File: config.mk
export PLATFORM = asap7
export DESIGN_NAME = id_emitter_flat
export DESIGN_NICKNAME = d
export VERILOG_FILES = /design/src/rtl/id_emitter_pkg.sv /design/src/rtl/id_emitter_if.sv /design/src/rtl/id_emitter_bin2bcd_seq.sv /design/src/rtl/id_emitter.sv /design/src/flat_wrapper.sv
export SDC_FILE = /design/constraint.sdc
export NUM_CORES = 1
export LEC_CHECK = 0
export BUFFER_PORTS_ARGS = -buffer_cell BUFx2_ASAP7_75t_R
export CORE_MARGIN = 1.5
export CORE_UTILIZATION = 35
export CORNER = WC
export DETAILED_ROUTE_END_ITERATION = 10
export GPL_TIMING_DRIVEN = 0
export HOLD_SLACK_MARGIN = 2.0
export PLACE_DENSITY = 0.58
export SYNTH_ARGS = -nofsm -noshare
export SYNTH_HDL_FRONTEND = slang
export SYNTH_SLANG_ARGS = --single-unit
export TNS_END_PERCENT = 10
File: constraint.sdc
# times in ps, capacitances in fF
create_clock -name clk -period 660 [get_ports clk]
set_clock_uncertainty 15 [all_clocks]
set_input_delay 33 -clock clk [delete_from_list [all_inputs] [get_ports clk]]
set_output_delay 33 -clock clk [all_outputs]
set_load 2 [all_outputs]
File: src/rtl/id_emitter_pkg.sv
// ---------------------------------------------------------------------------
// id_pkg
// Shared definitions for the identifier-token emitter:
//   - ASCII constants (upper/lower letter bases, digit base, space)
//   - emitter state enumeration
//   - nd_digits(): number of BCD digits needed for an unsigned NUM_W-bit value
// ---------------------------------------------------------------------------
package id_pkg;

  localparam logic [7:0] ASCII_UPPER_A = 8'd65;
  localparam logic [7:0] ASCII_LOWER_A = 8'd97;
  localparam logic [7:0] ASCII_ZERO    = 8'd48;
  localparam logic [7:0] ASCII_SPACE   = 8'd32;

  typedef enum logic [2:0] {
    ST_IDLE,
    ST_CONV,
    ST_LET,
    ST_DIG,
    ST_TERM
  } state_e;

  // 77/256 approximates log10(2) from below; the +1 covers the fractional
  // digit, so the result is exact for every width in the 4..16 range.
  function automatic int nd_digits(input int num_w);
    return (num_w * 77) / 256 + 1;
  endfunction

endpackage

File: src/rtl/id_emitter_if.sv
// ---------------------------------------------------------------------------
// id_emitter_if
// Request/character bus between a token requester/consumer (master) and the
// id_emitter (slave).
//   start, base, len, num : token request (master -> slave)
//   char_ready            : consumer accepts char (master -> slave)
//   char, char_valid      : character stream (slave -> master)
//   busy, done            : token status (slave -> master)
// ---------------------------------------------------------------------------
interface id_emitter_if #(
  parameter int NUM_W = 8,
  parameter int LEN_W = 4
);
  logic             start;
  logic [4:0]       base;
  logic [LEN_W-1:0] len;
  logic [NUM_W-1:0] num;
  logic             char_ready;
  logic [7:0]       char;
  logic             char_valid;
  logic             busy;
  logic             done;

  modport master (
    output start, base, len, num, char_ready,
    input  char, char_valid, busy, done
  );

  modport slave (
    input  start, base, len, num, char_ready,
    output char, char_valid, busy, done
  );
endinterface

File: src/rtl/id_emitter_bin2bcd_seq.sv
// ---------------------------------------------------------------------------
// bin2bcd_seq
// Multicycle shift-and-add-3 (double dabble) binary to BCD converter.
// One start pulse loads bin_i; NUM_W cycles later done_o rises and bcd_o
// holds ND packed BCD digits (digit 0 = units in bits [3:0]). done_o and
// bcd_o stay valid until the next start pulse.
// Ports:
//   clk, rst_n : clock, asynchronous active-low reset
//   start_i    : load and begin conversion
//   bin_i      : binary value, sampled with start_i
//   bcd_o      : ND x 4-bit BCD result
//   done_o     : result valid (level)
// ---------------------------------------------------------------------------
module bin2bcd_seq
  import id_pkg::*;
#(
  parameter int NUM_W = 8,
  localparam int ND   = nd_digits(NUM_W)
) (
  input  logic            clk,
  input  logic            rst_n,
  input  logic            start_i,
  input  logic [NUM_W-1:0] bin_i,
  output logic [ND*4-1:0] bcd_o,
  output logic            done_o
);

  localparam int CNT_W = $clog2(NUM_W + 1);

  logic [NUM_W-1:0] shift_q;
  logic [ND*4-1:0]  bcd_q;
  logic [ND*4-1:0]  bcd_adj;
  logic [CNT_W-1:0] cnt_q;
  logic             run_q;
  logic             done_q;

  // Each digit >= 5 is bumped by 3 before the shift so it carries correctly.
  genvar gi;
  generate
    for (gi = 0; gi < ND; gi++) begin : g_adj
      assign bcd_adj[gi*4 +: 4] = (bcd_q[gi*4 +: 4] >= 4'd5) ?
                                  bcd_q[gi*4 +: 4] + 4'd3 :
                                  bcd_q[gi*4 +: 4];
    end
  endgenerate

  always_ff @(posedge clk or negedge rst_n) begin
    if (!rst_n) begin
      shift_q <= '0;
      bcd_q   <= '0;
      cnt_q   <= '0;
      run_q   <= 1'b0;
      done_q  <= 1'b0;
    end else if (start_i) begin
      shift_q <= bin_i;
      bcd_q   <= '0;
      cnt_q   <= CNT_W'(NUM_W);
      run_q   <= 1'b1;
      done_q  <= 1'b0;
    end else if (run_q) begin
      shift_q <= {shift_q[NUM_W-2:0], 1'b0};
      bcd_q   <= {bcd_adj[ND*4-2:0], shift_q[NUM_W-1]};
      cnt_q   <= cnt_q - 1'b1;
      if (cnt_q == CNT_W'(1)) begin
        run_q  <= 1'b0;
        done_q <= 1'b1;
      end
    end
  end

  assign bcd_o  = bcd_q;
  assign done_o = done_q;

endmodule

File: src/rtl/id_emitter.sv
// ---------------------------------------------------------------------------
// id_emitter
// Serialises identifier tokens "<letters><decimal digits><space>", one ASCII
// character per accepted cycle.
// Ports:
//   clk, rst_n : clock, asynchronous active-low reset
//   bus        : id_emitter_if.slave
//                start/base/len/num request, char_ready from consumer,
//                char/char_valid stream, busy/done status
// Build option:
//   ID_UPPER_EN : when defined letters are uppercase (65+index), otherwise
//                 lowercase (97+index).
// ---------------------------------------------------------------------------
module id_emitter
  import id_pkg::*;
#(
  parameter int NUM_W = 8,
  parameter int LEN_W = 4
) (
  input  logic         clk,
  input  logic         rst_n,
  id_emitter_if.slave  bus
);

  localparam int ND   = nd_digits(NUM_W);
  localparam int DI_W = (ND > 1) ? $clog2(ND) : 1;

`ifdef ID_UPPER_EN
  localparam logic [7:0] LETTER_BASE = ASCII_UPPER_A;
`else
  localparam logic [7:0] LETTER_BASE = ASCII_LOWER_A;
`endif

  state_e           state_q, state_d;
  logic [4:0]       letter_q, letter_d;
  logic [LEN_W-1:0] left_q, left_d;
  logic [DI_W-1:0]  dig_idx_q, dig_idx_d;
  logic             done_q, done_d;

  logic             conv_start;
  logic             conv_done;
  logic [ND*4-1:0]  bcd;
  logic [DI_W-1:0]  first_sig;
  logic [3:0]       cur_digit;
  logic             out_valid;
  logic [7:0]       out_char;
  logic             accept;

  // The converter samples num on the same edge the FSM leaves IDLE.
  assign conv_start = (state_q == ST_IDLE) && bus.start;

  bin2bcd_seq #(.NUM_W(NUM_W)) u_conv (
    .clk     (clk),
    .rst_n   (rst_n),
    .start_i (conv_start),
    .bin_i   (bus.num),
    .bcd_o   (bcd),
    .done_o  (conv_done)
  );

  // Highest non-zero digit; falls back to the units digit so 0 prints "0".
  always_comb begin
    first_sig = '0;
    for (int i = 0; i < ND; i++) begin
      if (bcd[i*4 +: 4] != 4'd0) first_sig = DI_W'(i);
    end
  end

  always_comb begin
    cur_digit = '0;
    for (int i = 0; i < ND; i++) begin
      if (dig_idx_q == DI_W'(i)) cur_digit = bcd[i*4 +: 4];
    end
  end

  // Character output is a pure function of registered state, so it holds
  // by itself while the consumer stalls.
  always_comb begin
    out_valid = 1'b0;
    out_char  = 8'd0;
    case (state_q)
      ST_LET: begin
        out_valid = 1'b1;
        out_char  = LETTER_BASE + {3'b000, letter_q};
      end
      ST_DIG: begin
        out_valid = 1'b1;
        out_char  = ASCII_ZERO + {4'b0000, cur_digit};
      end
      ST_TERM: begin
        out_valid = 1'b1;
        out_char  = ASCII_SPACE;
      end
      default: ;
    endcase
  end

  assign accept = out_valid && bus.char_ready;

  always_comb begin
    state_d   = state_q;
    letter_d  = letter_q;
    left_d    = left_q;
    dig_idx_d = dig_idx_q;
    done_d    = 1'b0;
    case (state_q)
      ST_IDLE: begin
        if (bus.start) begin
          state_d  = ST_CONV;
          letter_d = (bus.base > 5'd25) ? 5'd0 : bus.base;
          left_d   = bus.len;
        end
      end
      ST_CONV: begin
        if (conv_done) begin
          dig_idx_d = first_sig;
          state_d   = (left_q == '0) ? ST_DIG : ST_LET;
        end
      end
      ST_LET: begin
        if (accept) begin
          letter_d = (letter_q == 5'd25) ? 5'd0 : letter_q + 5'd1;
          left_d   = left_q - 1'b1;
          if (left_q == LEN_W'(1)) state_d = ST_DIG;
        end
      end
      ST_DIG: begin
        if (accept) begin
          if (dig_idx_q == '0) state_d = ST_TERM;
          else                 dig_idx_d = dig_idx_q - 1'b1;
        end
      end
      ST_TERM: begin
        if (accept) begin
          state_d = ST_IDLE;
          done_d  = 1'b1;
        end
      end
      default: state_d = ST_IDLE;
    endcase
  end

  always_ff @(posedge clk or negedge rst_n) begin
    if (!rst_n) begin
      state_q   <= ST_IDLE;
      letter_q  <= '0;
      left_q    <= '0;
      dig_idx_q <= '0;
      done_q    <= 1'b0;
    end else begin
      state_q   <= state_d;
      letter_q  <= letter_d;
      left_q    <= left_d;
      dig_idx_q <= dig_idx_d;
      done_q    <= done_d;
    end
  end

  assign bus.char       = out_char;
  assign bus.char_valid = out_valid;
  assign bus.busy       = (state_q != ST_IDLE);
  assign bus.done       = done_q;

endmodule

File: src/flat_wrapper.sv
// flat-port wrapper written by rule: the top's interface ports become plain ports
module id_emitter_flat import id_pkg::*;
#(
  parameter int NUM_W = 8,
  parameter int LEN_W = 4
)
  (clk, rst_n, bus_start, bus_base, bus_len, bus_num, bus_char_ready, bus_char, bus_char_valid, bus_busy, bus_done);
  id_emitter_if #(.NUM_W(NUM_W), .LEN_W(LEN_W)) bus_i ();
  input  logic clk;
  input  logic rst_n;
  input wire logic [$bits(bus_i.start)-1:0] bus_start;
  input wire logic [$bits(bus_i.base)-1:0] bus_base;
  input wire logic [$bits(bus_i.len)-1:0] bus_len;
  input wire logic [$bits(bus_i.num)-1:0] bus_num;
  input wire logic [$bits(bus_i.char_ready)-1:0] bus_char_ready;
  output wire logic [$bits(bus_i.char)-1:0] bus_char;
  output wire logic [$bits(bus_i.char_valid)-1:0] bus_char_valid;
  output wire logic [$bits(bus_i.busy)-1:0] bus_busy;
  output wire logic [$bits(bus_i.done)-1:0] bus_done;
  assign bus_i.start = bus_start;
  assign bus_i.base = bus_base;
  assign bus_i.len = bus_len;
  assign bus_i.num = bus_num;
  assign bus_i.char_ready = bus_char_ready;
  assign bus_char = bus_i.char;
  assign bus_char_valid = bus_i.char_valid;
  assign bus_busy = bus_i.busy;
  assign bus_done = bus_i.done;
  id_emitter #(.NUM_W(NUM_W), .LEN_W(LEN_W)) u_core (.clk(clk), .rst_n(rst_n), .bus(bus_i));
endmodule
Word level (Yosys, flattened, before mapping). Cells that the tools add are included.

Input port bits: 21. Output and inout bits: 11. Logic and storage cells: 102. Register bits: 41.

Equality and inequality tests: 17. Magnitude comparators: 4. Muxes and demuxes: 45. Reductions and logical operators: 17. Add/sub/neg operators: 9.

Operator list (number): 4-bit 2-to-1 mux (9); 12-bit 2-to-1 mux (2); 3-bit 2-to-1 mux (8); 8-bit case mux with 3 select lines (1); 5-bit 2-to-1 mux (4); 8-bit 2-to-1 mux (2); 3-bit case mux with 5 select lines (1); 4-bit by 3-bit greater-or-equal comparator with 1-bit output, second input constant (3); 1-bit 2-to-1 mux (11); 2-bit by 1-bit != test with 1-bit output, second input constant (5); 5-bit case mux with 2 select lines (1); 4-bit by 2-bit adder with 4-bit output, second input constant (2); 7-bit by 5-bit adder with 8-bit output, first input constant (1); 4-bit by 1-bit == test with 1-bit output, second input constant (2); 2-bit 2-to-1 mux (4); 4-bit case mux with 2 select lines (1); 2-bit nonzero test (4); 4-bit nonzero test (2); 4-bit by 1-bit subtractor with 4-bit output, second input constant (2); 6-bit by 4-bit adder with 7-bit output, first input constant (1); 7-bit AND reduction (1); 3-bit by 2-bit == test with 1-bit output, second input constant (2); 2-bit != test, second input constant (3); 5-bit by 1-bit adder with 5-bit output, second input constant (1); 18 further kinds (19).

Depth between registers and ports, before layout. Gate-level depths: netlist of the first run.

Depth after elaboration: 6. Mapped depth: 8. Gate-level depth less buffers: 5.

Cells and area by module. From an unflattened synthesis of the first run, not the netlist that was laid out.

Cells, all modules: 301. Area total of the unflattened synthesis: 40.416 um^2.

By module, submodules not included: bin2bcd_seq (sequential area each 9.856 um^2, cells each 148, times used 1, area each 21.447 um^2); id_emitter (sequential area each 5.686 um^2, cells each 153, times used 1, area each 18.969 um^2).

Worst setup path before layout of the first run. Ideal clock, no wire load.

Kind: register to register. Start point: register u_core.state_q[1]. End point: register u_core.left_q[3]. Slack: 268.9 ps. Clock period less this slack: 391.1 ps. Required time: 606.0 ps. Data arrival time: 337.1 ps. Cell stages (with the launch flop): 9. Path buffers: 3. Library setup time: 39.0 ps. Path through: DFFASRHQNx1 BUFx12f INVx5 AND3x1 BUFx6f AO21x2 BUFx6f OAI21x1 AOI22x1.

Word-level cells in the longest chain between the ends: 6. Elaborated cells between the ends (all ways): 12. Classes of those cells: eq/ne: 5; mux: 2; reduce/logical: 5.

RTL lines: from (decl) (line id_emitter.sv:34) `state_e state_q, state_d;`; from (signal assigned) (line id_emitter.sv:151) `state_q <= state_d;`; 3-bit by 2-bit == test with 1-bit output, or another cell as far along (line id_emitter.sv:81, id_emitter.sv:106); 3-bit OR reduction (no source line); 1-bit 2-to-1 mux (line id_emitter.sv:81) `case (state_q)`; 1-bit logical AND (line id_emitter.sv:98) `assign accept = out_valid && bus.char_ready;`; 2-bit by 1-bit != test with 1-bit output (no source line); 3-bit AND reduction (no source line); to (signal assigned) (line id_emitter.sv:153) `left_q <= left_d;`; to (decl) (line id_emitter.sv:36) `logic [LEN_W-1:0] left_q, left_d;`.

Several ways; a longest one is shown, not always the timed one. A chain may end at the register's enable or synchronous reset.

Final worst setup path of the first run.
Start point: register u_core.state_q[1]. End point: output port bus_char[2].

Word-level cells in the longest chain between the ends: 2. Elaborated cells between the ends (all ways): 4. Classes of those cells: eq/ne: 3; mux: 1.

RTL lines: 3-bit == test or 3-bit by 2-bit == test with 1-bit output (tied branches) (line id_emitter.sv:81); 8-bit case mux with 3 select lines * (line id_emitter.sv:81); to (decl) (line flat_wrapper.sv:16) `output wire logic [$bits(bus_i.char)-1:0] bus_char;`.

Every way passes the cells marked *; elsewhere a longest branch is shown, timed or not.

==> results of run 1 <==
worst max path at each step:
stage	from	endpoint	slack (ps)	depth (start not counted)
after global routing	u_core.state_q[1]$_DFFE_PN0P_	bus_char[2]	126	8
after detailed placement	u_core.state_q[1]$_DFFE_PN0P_	bus_char[2]	241	8
after CTS	u_core.state_q[1]$_DFFE_PN0P_	bus_char[2]	141	8
after floorplan	u_core.state_q[1]$_DFFE_PN0P_	u_core.left_q[3]$_DFFE_PN0P_	269	8
final	u_core.state_q[1]$_DFFE_PN0P_	bus_char[2]	142	8
after global placement	u_core.state_q[1]$_DFFE_PN0P_	bus_char[2]	238	8
Yosys cell counts (2+ instances only):
| library cell | number | area share, % |
|---|---|---|
| AO21x2 | 2 | 0.51 |
| AND3x1 | 15 | 3.3 |
| OR2x2 | 5 | 1.1 |
| BUFx2 | 12 | 2.2 |
| OR4x1 | 2 | 0.51 |
| BUFx12f | 2 | 1.3 |
| AOI211x1 | 3 | 1.3 |
| OAI21x1 | 8 | 2.3 |
| OR3x1 | 8 | 1.8 |
| AO22x1 | 3 | 0.99 |
| XOR2x2 | 3 | 1.2 |
| BUFx6f | 3 | 1.1 |
| NOR2x1 | 8 | 1.8 |
| OA211x2 | 14 | 4.1 |
| OA21x2 | 21 | 5.4 |
| AOI21x1 | 4 | 1.2 |
| AO221x1 | 3 | 1.1 |
| INVx5 | 2 | 0.51 |
| OAI22x1 | 3 | 1.1 |
| AND2x2 | 18 | 3.9 |
| DFFASRHQNx1 | 41 | 39 |
| AND4x1 | 3 | 0.77 |
| NAND2x1 | 29 | 6.4 |
| BUFx3 | 4 | 0.88 |
| INVx1 | 28 | 3.1 |
| XNOR2x2 | 2 | 0.80 |
| AO32x1 | 8 | 2.3 |
| AO21x1 | 32 | 7.0 |
sequential cells by signal, indices dropped and copies added (netlist names):
register	count
u_core.letter_q	5
u_core.u_conv.bcd_o	12
u_core.u_conv.shift_q	8
u_core.u_conv.run_q	1
u_core.state_q	3
u_core.bus.done	1
u_core.u_conv.cnt_q	4
u_core.u_conv.done_o	1
u_core.dig_idx_q	2
u_core.left_q	4
power by group through the flow:
stage | Sequential (mW) | Clock (mW) | Combinational [mW]
2_1_floorplan | 0.110 | 0 | 0.179
3_3_place_gp | 0.113 | 0 | 0.202
3_5_place_dp | 0.114 | 0 | 0.204
4_1_cts | 0.112 | 0.0348 | 0.206
5_1_grt | 0.114 | 0.0363 | 0.218
6_report | 0.112 | 0.0339 | 0.205
per-stage QoR:
stage | hold slack [ps] | utilization [%] | instance area (sq um) | worst slack [ps] | std cells
after global placement | 54.1 | 41.2 | 46.2 | 238 | 446
after CTS | 4.28 | 43.7 | 49.0 | 141 | 482
final | 6.07 | 43.7 | 49.0 | 142 | 482
after detailed placement | 54.5 | 41.2 | 46.2 | 241 | 446
after floorplan | -10.2 | - | 41.6 | 269 | 337
after global routing | 5.27 | 43.7 | 49.0 | 126 | 482
cell families after synthesis:
logic type | Yosys count | share of synthesized area (%)
xor gates and xnor gates | 5 | 2.01
other | 1 | 0.110
and+or+nand+nor | 93 | 21.0
buffers and inverters | 53 | 9.51
DFF | 41 | 39.0
AOI/OAI and AO/OA | 104 | 28.4
worst max-delay path: cells and delay by family, from the launching register on:
kind	cells	cell delay (ps)
flops	1	109
compound gates	1	44
simple gates	1	41
buf+inv	6	190
metal layers:
layer	track usage, %	routed length [microns]	vias to the layer above
M6	0	0	0
M3	10.2	382	138
M1	-	-	1200
M2	13.1	338	1735
M7	0	0	-
M4	1.34	58	24
M5	1.60	31	0
area by class of cell:
class / instances / area (sq um) / share of cell area [%]
Multi-Input combinational cell: 202 / 20.5 / 41.9
Sequential cell: 41 / 15.5 / 31.7
Timing Repair Buffer: 59 / 4.30 / 8.78
Buffer: 22 / 2.30 / 4.70
Tap cell: 78 / 2.27 / 4.64
Tie cell: 41 / 1.79 / 3.66
Inverter: 31 / 1.49 / 3.04
Clock buffer: 5 / 0.510 / 1.04
Clock inverter: 3 / 0.262 / 0.536
==> results by group, run 1 <==
Worst setup path
  • Flop2flop setup slack: 245 ps
  • Slowest CP cell: DFFASRHQNx1
  • CP most frequent cell: BUFx2
  • Worst path required time: 612 ps
  • R2r endpoint: u_core.left_q[3]$_DFFE_PN0P_
  • CP max FO: 10
  • CP peak stage delay: 109 ps
  • Worst path arrival time: 470 ps
  • CP Class: flop to output port
  • CP Launch Type: flop
  • CP Cell Sequence: BUFx12f -> INVx5 -> AND3x1 -> BUFx6f -> BUFx3 -> AO32x1 -> BUFx2 -> BUFx2
  • R2r startpoint: u_core.state_q[1]$_DFFE_PN0P_
  • Depth of the most critical reg-to-reg path: 8
  • Setup crit end kind: output port

Finish
  • Share of cells above drive strength 1: 40.1%
  • Final net count: 424
  • Most frequent cells in the layout: BUFx2, DFFASRHQNx1, TIEHIx1
  • Fill cells: 583
  • Most common cell after layout, fill and taps aside: BUFx2
  • Growth of design area from synthesis to finish: 22.8%
  • Antenna cells: 0

Pwr
  • Net Switching: 0.139 mW
  • Clock share of power: 9.7%
  • Power Total: 0.351 mW
  • Logic pwr share: 58.5%
  • Cell Pwr Density: 7170 nW/um^2
  • Seq pwr share: 31.9%
  • Internal: 0.212 mW
  • LEAKAGE: 496 nW
  • Maximum VDD drop: 2.54 mV
  • Sw Ratio: 39.6%

Timing
  • Max Fclk: 1930 MHz
  • Final slew viol count: 0
  • Final period utilization: 78.4%
  • Hold Vio Cnt, Final: 0
  • Worst Tran Pin Value: 289 ps
  • Fin Setup TNS: 0 ps
  • Tmin final: 518 ps
  • RSZ-0062 raised after global routing: false
  • # setup viols final: 0
  • Slew Limit Headroom: 9.75%

Clock tree
  • Post-CTS setup buffers: 0
  • Clk root buf: BUFx4
  • H-tree levels: 2
  • CTS tree: built
  • CTS Hold Bufs: 28
  • Resize count post-CTS: 0
  • TritonCTS Sinks: 41
  • CTS Buf Count: 5
  • Clk Latency, worst-skew pair: 83 ps
  • Worst-path clk slew: 40 ps
  • CTS Buffer Depth: 2

Hold path
  • Cells on Worst Hold Path: 4
  • Worst hold-check path type: primary input to flop
  • Hold Path Sink: u_core.letter_q[3]$_DFFE_PN0P_
  • Min-delay src: bus_base[4]

Yosys
  • Synthesis warning total: 1
  • Number of synthesized register bits: 41
  • Ys flop type: DFFASRHQNx1
  • Mapped Area: 39.9 sq um
  • Post-Syn Instances: 297
  • Post-synthesis cell type count: 39
  • Register area share after synthesis: 39.0%
  • Synth async-reset ratio: 100%
  • Mean Syn Cell Area: 0.134 sq um

Die
  • Placeable Area: 112 sq um
  • Die Y: 13.7 microns
  • Starting Density: 35.6%
  • Row count: 39
  • Die area: 187 sq um
  • Die width: 13.7 microns
  • I/O pins: 32

Placement
  • HPWL after detailed placement: 593 microns
  • Final GP Congestion: 0.517
  • IO buf count: 31

Drt
  • Drt wl/cell: 1.68 microns
  • DR pass1 iterations: 4
  • DRC: 0
  • DR vias/cell: 6.43
  • Vias: 3097
  • Post-route ant nets: 0
  • DR iter-0 viols: 75
  • Post-Route WL: 809 microns

Global route
  • GRT Resource Usage Total: 5.35%
  • Congestion Overflow GR: 0
  • First-pass GRT wire length: 1300 microns
  • Pin count of the biggest net entering global routing: 42
  • Vias in the first global route: 2834

Run status
  • Status: completed

Job
  • Max cap viols: 0
No activity file was read; power rests on OpenSTA's default activity.
==> run 2: changes to the inputs <==
- ABC_AREA: default -> 1
- clock period: 660 -> 530 ps (I/O delays scaled with it)
==> results by group, run 2 <==
Worst setup path
  • CP max FO: 10
  • Setup crit end kind: output port
  • Worst path required time: 489 ps
  • Worst Path Buf+Inv: 3
  • Worst path arrival time: 465 ps
  • Family with the most delay on the worst path: flip-flops
  • CP Cell Sequence: NAND2x2 -> NOR2x2 -> BUFx3 -> AND3x1 -> INVx1 -> OAI21x1 -> BUFx2
  • Slowest CP cell: DFFASRHQNx1
  • CP peak stage delay: 128 ps
  • CP Class: flop to output port
  • CP Launch Type: flop

Clock tree
  • Clk Latency, worst-skew pair: 84 ps
  • CTS tree: built
  • TritonCTS Sinks: 41
  • Clk root buf: BUFx4
  • CTS Buf Count: 5
  • CTS Buffer Depth: 2
  • Worst-path clk slew: 40 ps
  • H-tree levels: 2

Die
  • Die width: 13.9 microns
  • I/O pins: 32
  • Placeable Area: 114 sq um
  • Row count: 39
  • Die area: 192 sq um
  • Starting Density: 36.2%
  • Die Y: 13.9 microns

Yosys
  • Synth async-reset ratio: 100%
  • Area leader, netlist: DFFASRHQNx1
  • Post-synthesis cell type count: 31
  • Number of synthesized register bits: 41
  • Register area share after synthesis: 37.7%
  • Ys flop type: DFFASRHQNx1
  • Post-Syn Instances: 305
  • Mapped Area: 41.2 sq um
  • Top-count cell post-synth: INVx1
  • Mean Syn Cell Area: 0.135 sq um
  • Synth top area share: 37.7%
  • Top cells by area, synth: DFFASRHQNx1, OAI21x1, NAND2x1
  • Synthesis warning total: 1
  • Post-synth top cells: INVx1, DFFASRHQNx1, OAI21x1, NAND2x1, AND2x2

Run status
  • Status: completed

Timing
  • Max Fclk: 1970 MHz
  • Final period utilization: 95.5%
  • # setup viols final: 0
  • Final slew viol count: 0
  • Setup ws final: 23.6 ps
  • RSZ-0062 raised after global routing: false
  • Hold Vio Cnt, Final: 0
  • Worst Tran Pin Value: 95.0 ps
  • Slew Limit Headroom: 70.3%
  • Tmin final: 506 ps
  • Fin Setup TNS: 0 ps

Pwr
  • LEAKAGE: 501 nW
  • Maximum VDD drop: 3.76 mV
  • Cell Pwr Density: 9910 nW/um^2

Finish
  • Final net count: 451
  • Multi-input logic area: 22.3 sq um
  • Max reg flops: 12
  • Most frequent cells in the layout: BUFx2, INVx1, DFFASRHQNx1, TIEHIx1, OAI21x1
  • Growth of design area from synthesis to finish: 27.4%
  • Most common cell after layout, fill and taps aside: BUFx2
  • Fill cells: 610
  • Share of cells above drive strength 1: 36.4%
  • FF/Latch Area: 15.5 sq um
  • Antenna cells: 0

Drt
  • DR pass1 iterations: 2
  • Post-route ant nets: 0
  • Vias: 2923
  • DRC: 0
  • DR iter-0 viols: 11
  • Drt wl/cell: 1.57 microns
  • Post-Route WL: 798 microns
  • DR vias/cell: 5.74

Placement
  • HPWL after detailed placement: 590 microns
  • IO buf count: 31
  • Final GP Congestion: 0.512
  • Setup WS pre-CTS: 84.7 ps

Job
  • Max cap viols: 0

Hold path
  • Worst hold-check path type: primary input to flop

Global route
  • First-pass GRT wire length: 1350 microns
  • GRT Resource Usage Total: 5.22%
  • Vias in the first global route: 2850
  • Congestion Overflow GR: 0
  • Pin count of the biggest net entering global routing: 42
-- run 2: changes by cell type after synthesis, sizes merged, moves of 9 or more --
| cell | before | now |
|---|---|---|
| AO21 | 34 | 17 |
| AOI22 | 1 | 10 |
| BUF | 22 | 9 |
| INV | 31 | 52 |
| NAND3 | 0 | 9 |
| OA21 | 21 | 9 |
| OA211 | 14 | 0 |
| OAI21 | 8 | 36 |
-- run 2: path summary, 6_finish.rpt --
check | from | end | slack (ps) | depth (start not counted)
worst max-delay path | u_core.state_q[0]$_DFFE_PN0P_ | bus_char[2] | 24 | 7
worst min-delay path | bus_base[0] | u_core.letter_q[0]$_DFFE_PN0P_ | 4 | 5
worst max register to register | u_core.state_q[0]$_DFFE_PN0P_ | u_core.u_conv.shift_q[6]$_DFFE_PN0P_ | 45 | 10
worst min register to register | u_core.u_conv.shift_q[2]$_DFFE_PN0P_ | u_core.u_conv.shift_q[2]$_DFFE_PN0P_ | 66 | 1
max in group asynchronous | rst_n | u_core.u_conv.bcd_o[10]$_DFFE_PN0P_ | 448 | 5
min in group asynchronous | rst_n | u_core.state_q[0]$_DFFE_PN0P_ | 20 | 5
-- run 2: where the power goes --
| part | internal, mW | total (mW) | switching, mW |
|---|---|---|---|
| Combinational | 0.150 | 0.329 | 0.178 |
| Sequential | 0.113 | 0.148 | 0.0351 |
| Clock | 0.0163 | 0.0434 | 0.0271 |
| Total | 0.280 | 0.521 | 0.240 |
-- run 2: logic make-up (layout without fill, tap and decap cells) --
| logic type | after synthesis | count (layout) | synth area share (%) |
|---|---|---|---|
| simple gates | 101 | 101 | 24.1 |
| flops | 41 | 41 | 37.7 |
| other cells | 1 | 41 | 0.106 |
| compound gates | 95 | 95 | 27.2 |
| buf+inv | 61 | 147 | 8.52 |
| xor+xnor | 6 | 6 | 2.33 |
-- run 2: final cells by class --
type / count / area share [%]
clock buffers: 5 / 0.971
well taps: 78 / 4.33
tie cells: 41 / 3.41
flip-flops and latches: 41 / 29.6
inverters: 52 / 4.52
multi-input cells: 202 / 42.4
plain buffers: 9 / 2.22
clock inverters: 3 / 0.971
repair buffers: 78 / 11.5
-- run 2: timing repair --
action,in CTS,in global routing
endpoints found under the setup margin,3,3
hold buffers,38,4
hold endpoints to repair,64,42
setup buffers,2,1
gates resized for setup,1,4
-- run 2: layer usage --
layer	part of all wire [%]	wire length, microns	vias to the layer above	GRT usage, %
M1	-	-	1212	-
M2	44	350	1618	12.4
M3	50	397	77	10.5
M4	5.0	40	16	1.44
M5	1.3	10	0	0.960
M6	0	0	0	0
M7	0	0	-	0
-- run 2: worst register-to-register path, delay by kind of cell, from the launching register on --
family / cells / stage delay [ps]
buffers and inverters: 4 / 169
AOI/OAI and AO/OA: 2 / 33
and+or+nand+nor: 4 / 110
DFF: 1 / 128
-- run 2: metrics by stage --
step | cell area (sq um) | hold slack (ps) | power, mW | utilization [%] | cells
finish | 52.5 | 4.45 | 0.521 | 46.2 | 509
global route | 52.5 | 4.61 | 0.547 | 46.2 | 509
floorplan | 43.0 | -16.7 | 0.422 | - | 345
global placement | 47.5 | 43.5 | 0.463 | 41.8 | 454
CTS | 51.5 | 2.40 | 0.521 | 45.3 | 502
detailed placement | 47.5 | 43.9 | 0.467 | 41.8 | 454
==> run 3: changes to the inputs <==
- CORE_UTILIZATION: 35 -> 42
- PLACE_DENSITY: 0.58 -> 0.66
==> results by group, run 3 (synthesis results as in run 2) <==
Pwr
  • Power Total: 0.521 mW
  • LEAKAGE: 497 nW
  • Maximum VDD drop: 3.46 mV
  • Cell Pwr Density: 9990 nW/um^2

Die
  • I/O pins: 32
  • Die width: 12.9 microns
  • Placeable Area: 96.1 sq um
  • Row count: 36
  • Die area: 167 sq um
  • Starting Density: 42.9%
  • Die Y: 12.9 microns

Drt
  • Drt wl/cell: 1.52 microns
  • DR vias/cell: 5.90
  • Vias: 3002
  • Wl on M2: 310 microns
  • Post-Route WL: 776 microns
  • DRC: 0
  • DR pass1 iterations: 2
  • Post-route ant nets: 0
  • M3 Wirelength: 407 microns
  • DR iter-0 viols: 25
  • M4 routed WL: 49 microns

Clock tree
  • TritonCTS Sinks: 41
  • CTS Buffer Depth: 2
  • CTS tree: built
  • H-tree levels: 2
  • Worst-path clk slew: 66 ps
  • CTS Buf Count: 5
  • Clk root buf: BUFx2
  • Clk Latency, worst-skew pair: 85 ps

Timing
  • Hold_ws: 4.95 ps
  • Tmin final: 513 ps
  • Max Fclk: 1950 MHz
  • Fin Setup TNS: 0 ps
  • Slew Limit Headroom: 12.5%
  • Worst Tran Pin Value: 280 ps
  • Hold Vio Cnt, Final: 0
  • RSZ-0062 raised after global routing: true
  • # setup viols final: 0
  • Final period utilization: 96.7%
  • Final slew viol count: 0

Placement
  • Dpl cell area: 47.3 sq um
  • IO buf count: 31
  • Final GP Congestion: 0.524
  • HPWL after detailed placement: 561 microns

Finish
  • Final net count: 457
  • Growth of design area from synthesis to finish: 26.6%
  • Share of cells above drive strength 1: 37.3%
  • Fin util: 54.3%
  • Most common cell after layout, fill and taps aside: BUFx2
  • Final instance area: 52.2 sq um
  • Fill cells: 528
  • Max reg flops: 12
  • Most frequent cells in the layout: BUFx2, INVx1, DFFASRHQNx1, TIEHIx1, OAI21x1
  • Antenna cells: 0

Hold path
  • Worst hold-check path type: primary input to flop
  • Cells on Worst Hold Path: 5

Global route
  • Vias in the first global route: 2926
  • GR Util M4: 1.68%
  • Global Route M2 Usage: 12.8%
  • Congestion Overflow GR: 0
  • Pin count of the biggest net entering global routing: 40
  • First-pass GRT wire length: 1310 microns
  • GRT Resource Usage Total: 5.84%
  • Most used routing layer: M3
  • Routing usage on M3: 12.9%

Worst setup path
  • CP Class: flop to output port
  • Worst path required time: 489 ps
  • Setup crit end kind: output port
  • CP max FO: 10
  • Worst path arrival time: 471 ps
  • Depth of the most critical reg-to-reg path: 10
  • CP Launch Type: flop

Job
  • Max cap viols: 0

Run status
  • Status: completed
-- run 3: cell count changes in the layout (fill, tap and decap cells not counted), sizes merged --
cell,change
BUF,+7
CKINVDC,-1
-- run 3: power by group --
| part | switching (mW) | internal, mW | total (mW) |
|---|---|---|---|
| sequential | 0.0347 | 0.113 | 0.148 |
| combinational | 0.178 | 0.152 | 0.331 |
| clock | 0.0260 | 0.0160 | 0.0420 |
-- run 3: repair_timing --
action / CTS / global route
resized for setup: 1 / 4
hold buffers: 49 / 0
setup endpoints to repair: 4 / 3
endpoints found under the hold margin: 64 / 0
setup buffers: 3 / 1
-- run 3: layer usage --
| metal | share of wire [%] | vias up |
|---|---|---|
| M6 | 0 | 0 |
| M1 | - | 1224 |
| M7 | 0 | - |
| M4 | 6.3 | 14 |
| M3 | 52 | 100 |
| M2 | 40 | 1664 |
| M5 | 1.2 | 0 |
-- run 3: area by class of cell --
cell class                      count  area, sq um  area share (%)
Tap cell                           72         2.10            4.02
Tie cell                           41         1.79            3.44
Sequential cell                    41         15.5            29.8
Multi-Input combinational cell    202         22.3            42.7
Inverter                           52         2.38            4.56
Buffer                              9         1.17            2.24
Clock inverter                      2        0.204           0.391
Timing Repair Buffer               84         6.12            11.7
Clock buffer                        6        0.569            1.09
-- run 3: final timing paths --
path,startpoint,endpoint,slack (ps)
worst max-delay path,u_core.state_q[0]$_DFFE_PN0P_,bus_char[2],17
worst min-delay path,bus_char_ready,u_core.state_q[2]$_DFFE_PN0P_,5
worst max register to register,u_core.state_q[0]$_DFFE_PN0P_,u_core.u_conv.shift_q[6]$_DFFE_PN0P_,46
worst min register to register,u_core.u_conv.shift_q[5]$_DFFE_PN0P_,u_core.u_conv.shift_q[6]$_DFFE_PN0P_,64
max in group asynchronous,rst_n,u_core.left_q[1]$_DFFE_PN0P_,353
min in group asynchronous,rst_n,u_core.left_q[2]$_DFFE_PN0P_,15
-- run 3: per-stage QoR --
stage / worst slack [ps] / cells
4_1_cts: -4.63 / 508
3_5_place_dp: 83.6 / 448
3_3_place_gp: 85.2 / 448
5_1_grt: -2.08 / 509
6_report: 17.3 / 509
2_1_floorplan: 125 / 345
-- run 3: worst max-delay path, cell delays in order (launching register included) --
cell and delay (ps):
DFFASRHQNx1 134, NAND2x2 50, NOR2x2 36, BUFx3 51, AND3x1 40, INVx1 22, OAI21x1 17, BUFx2 35
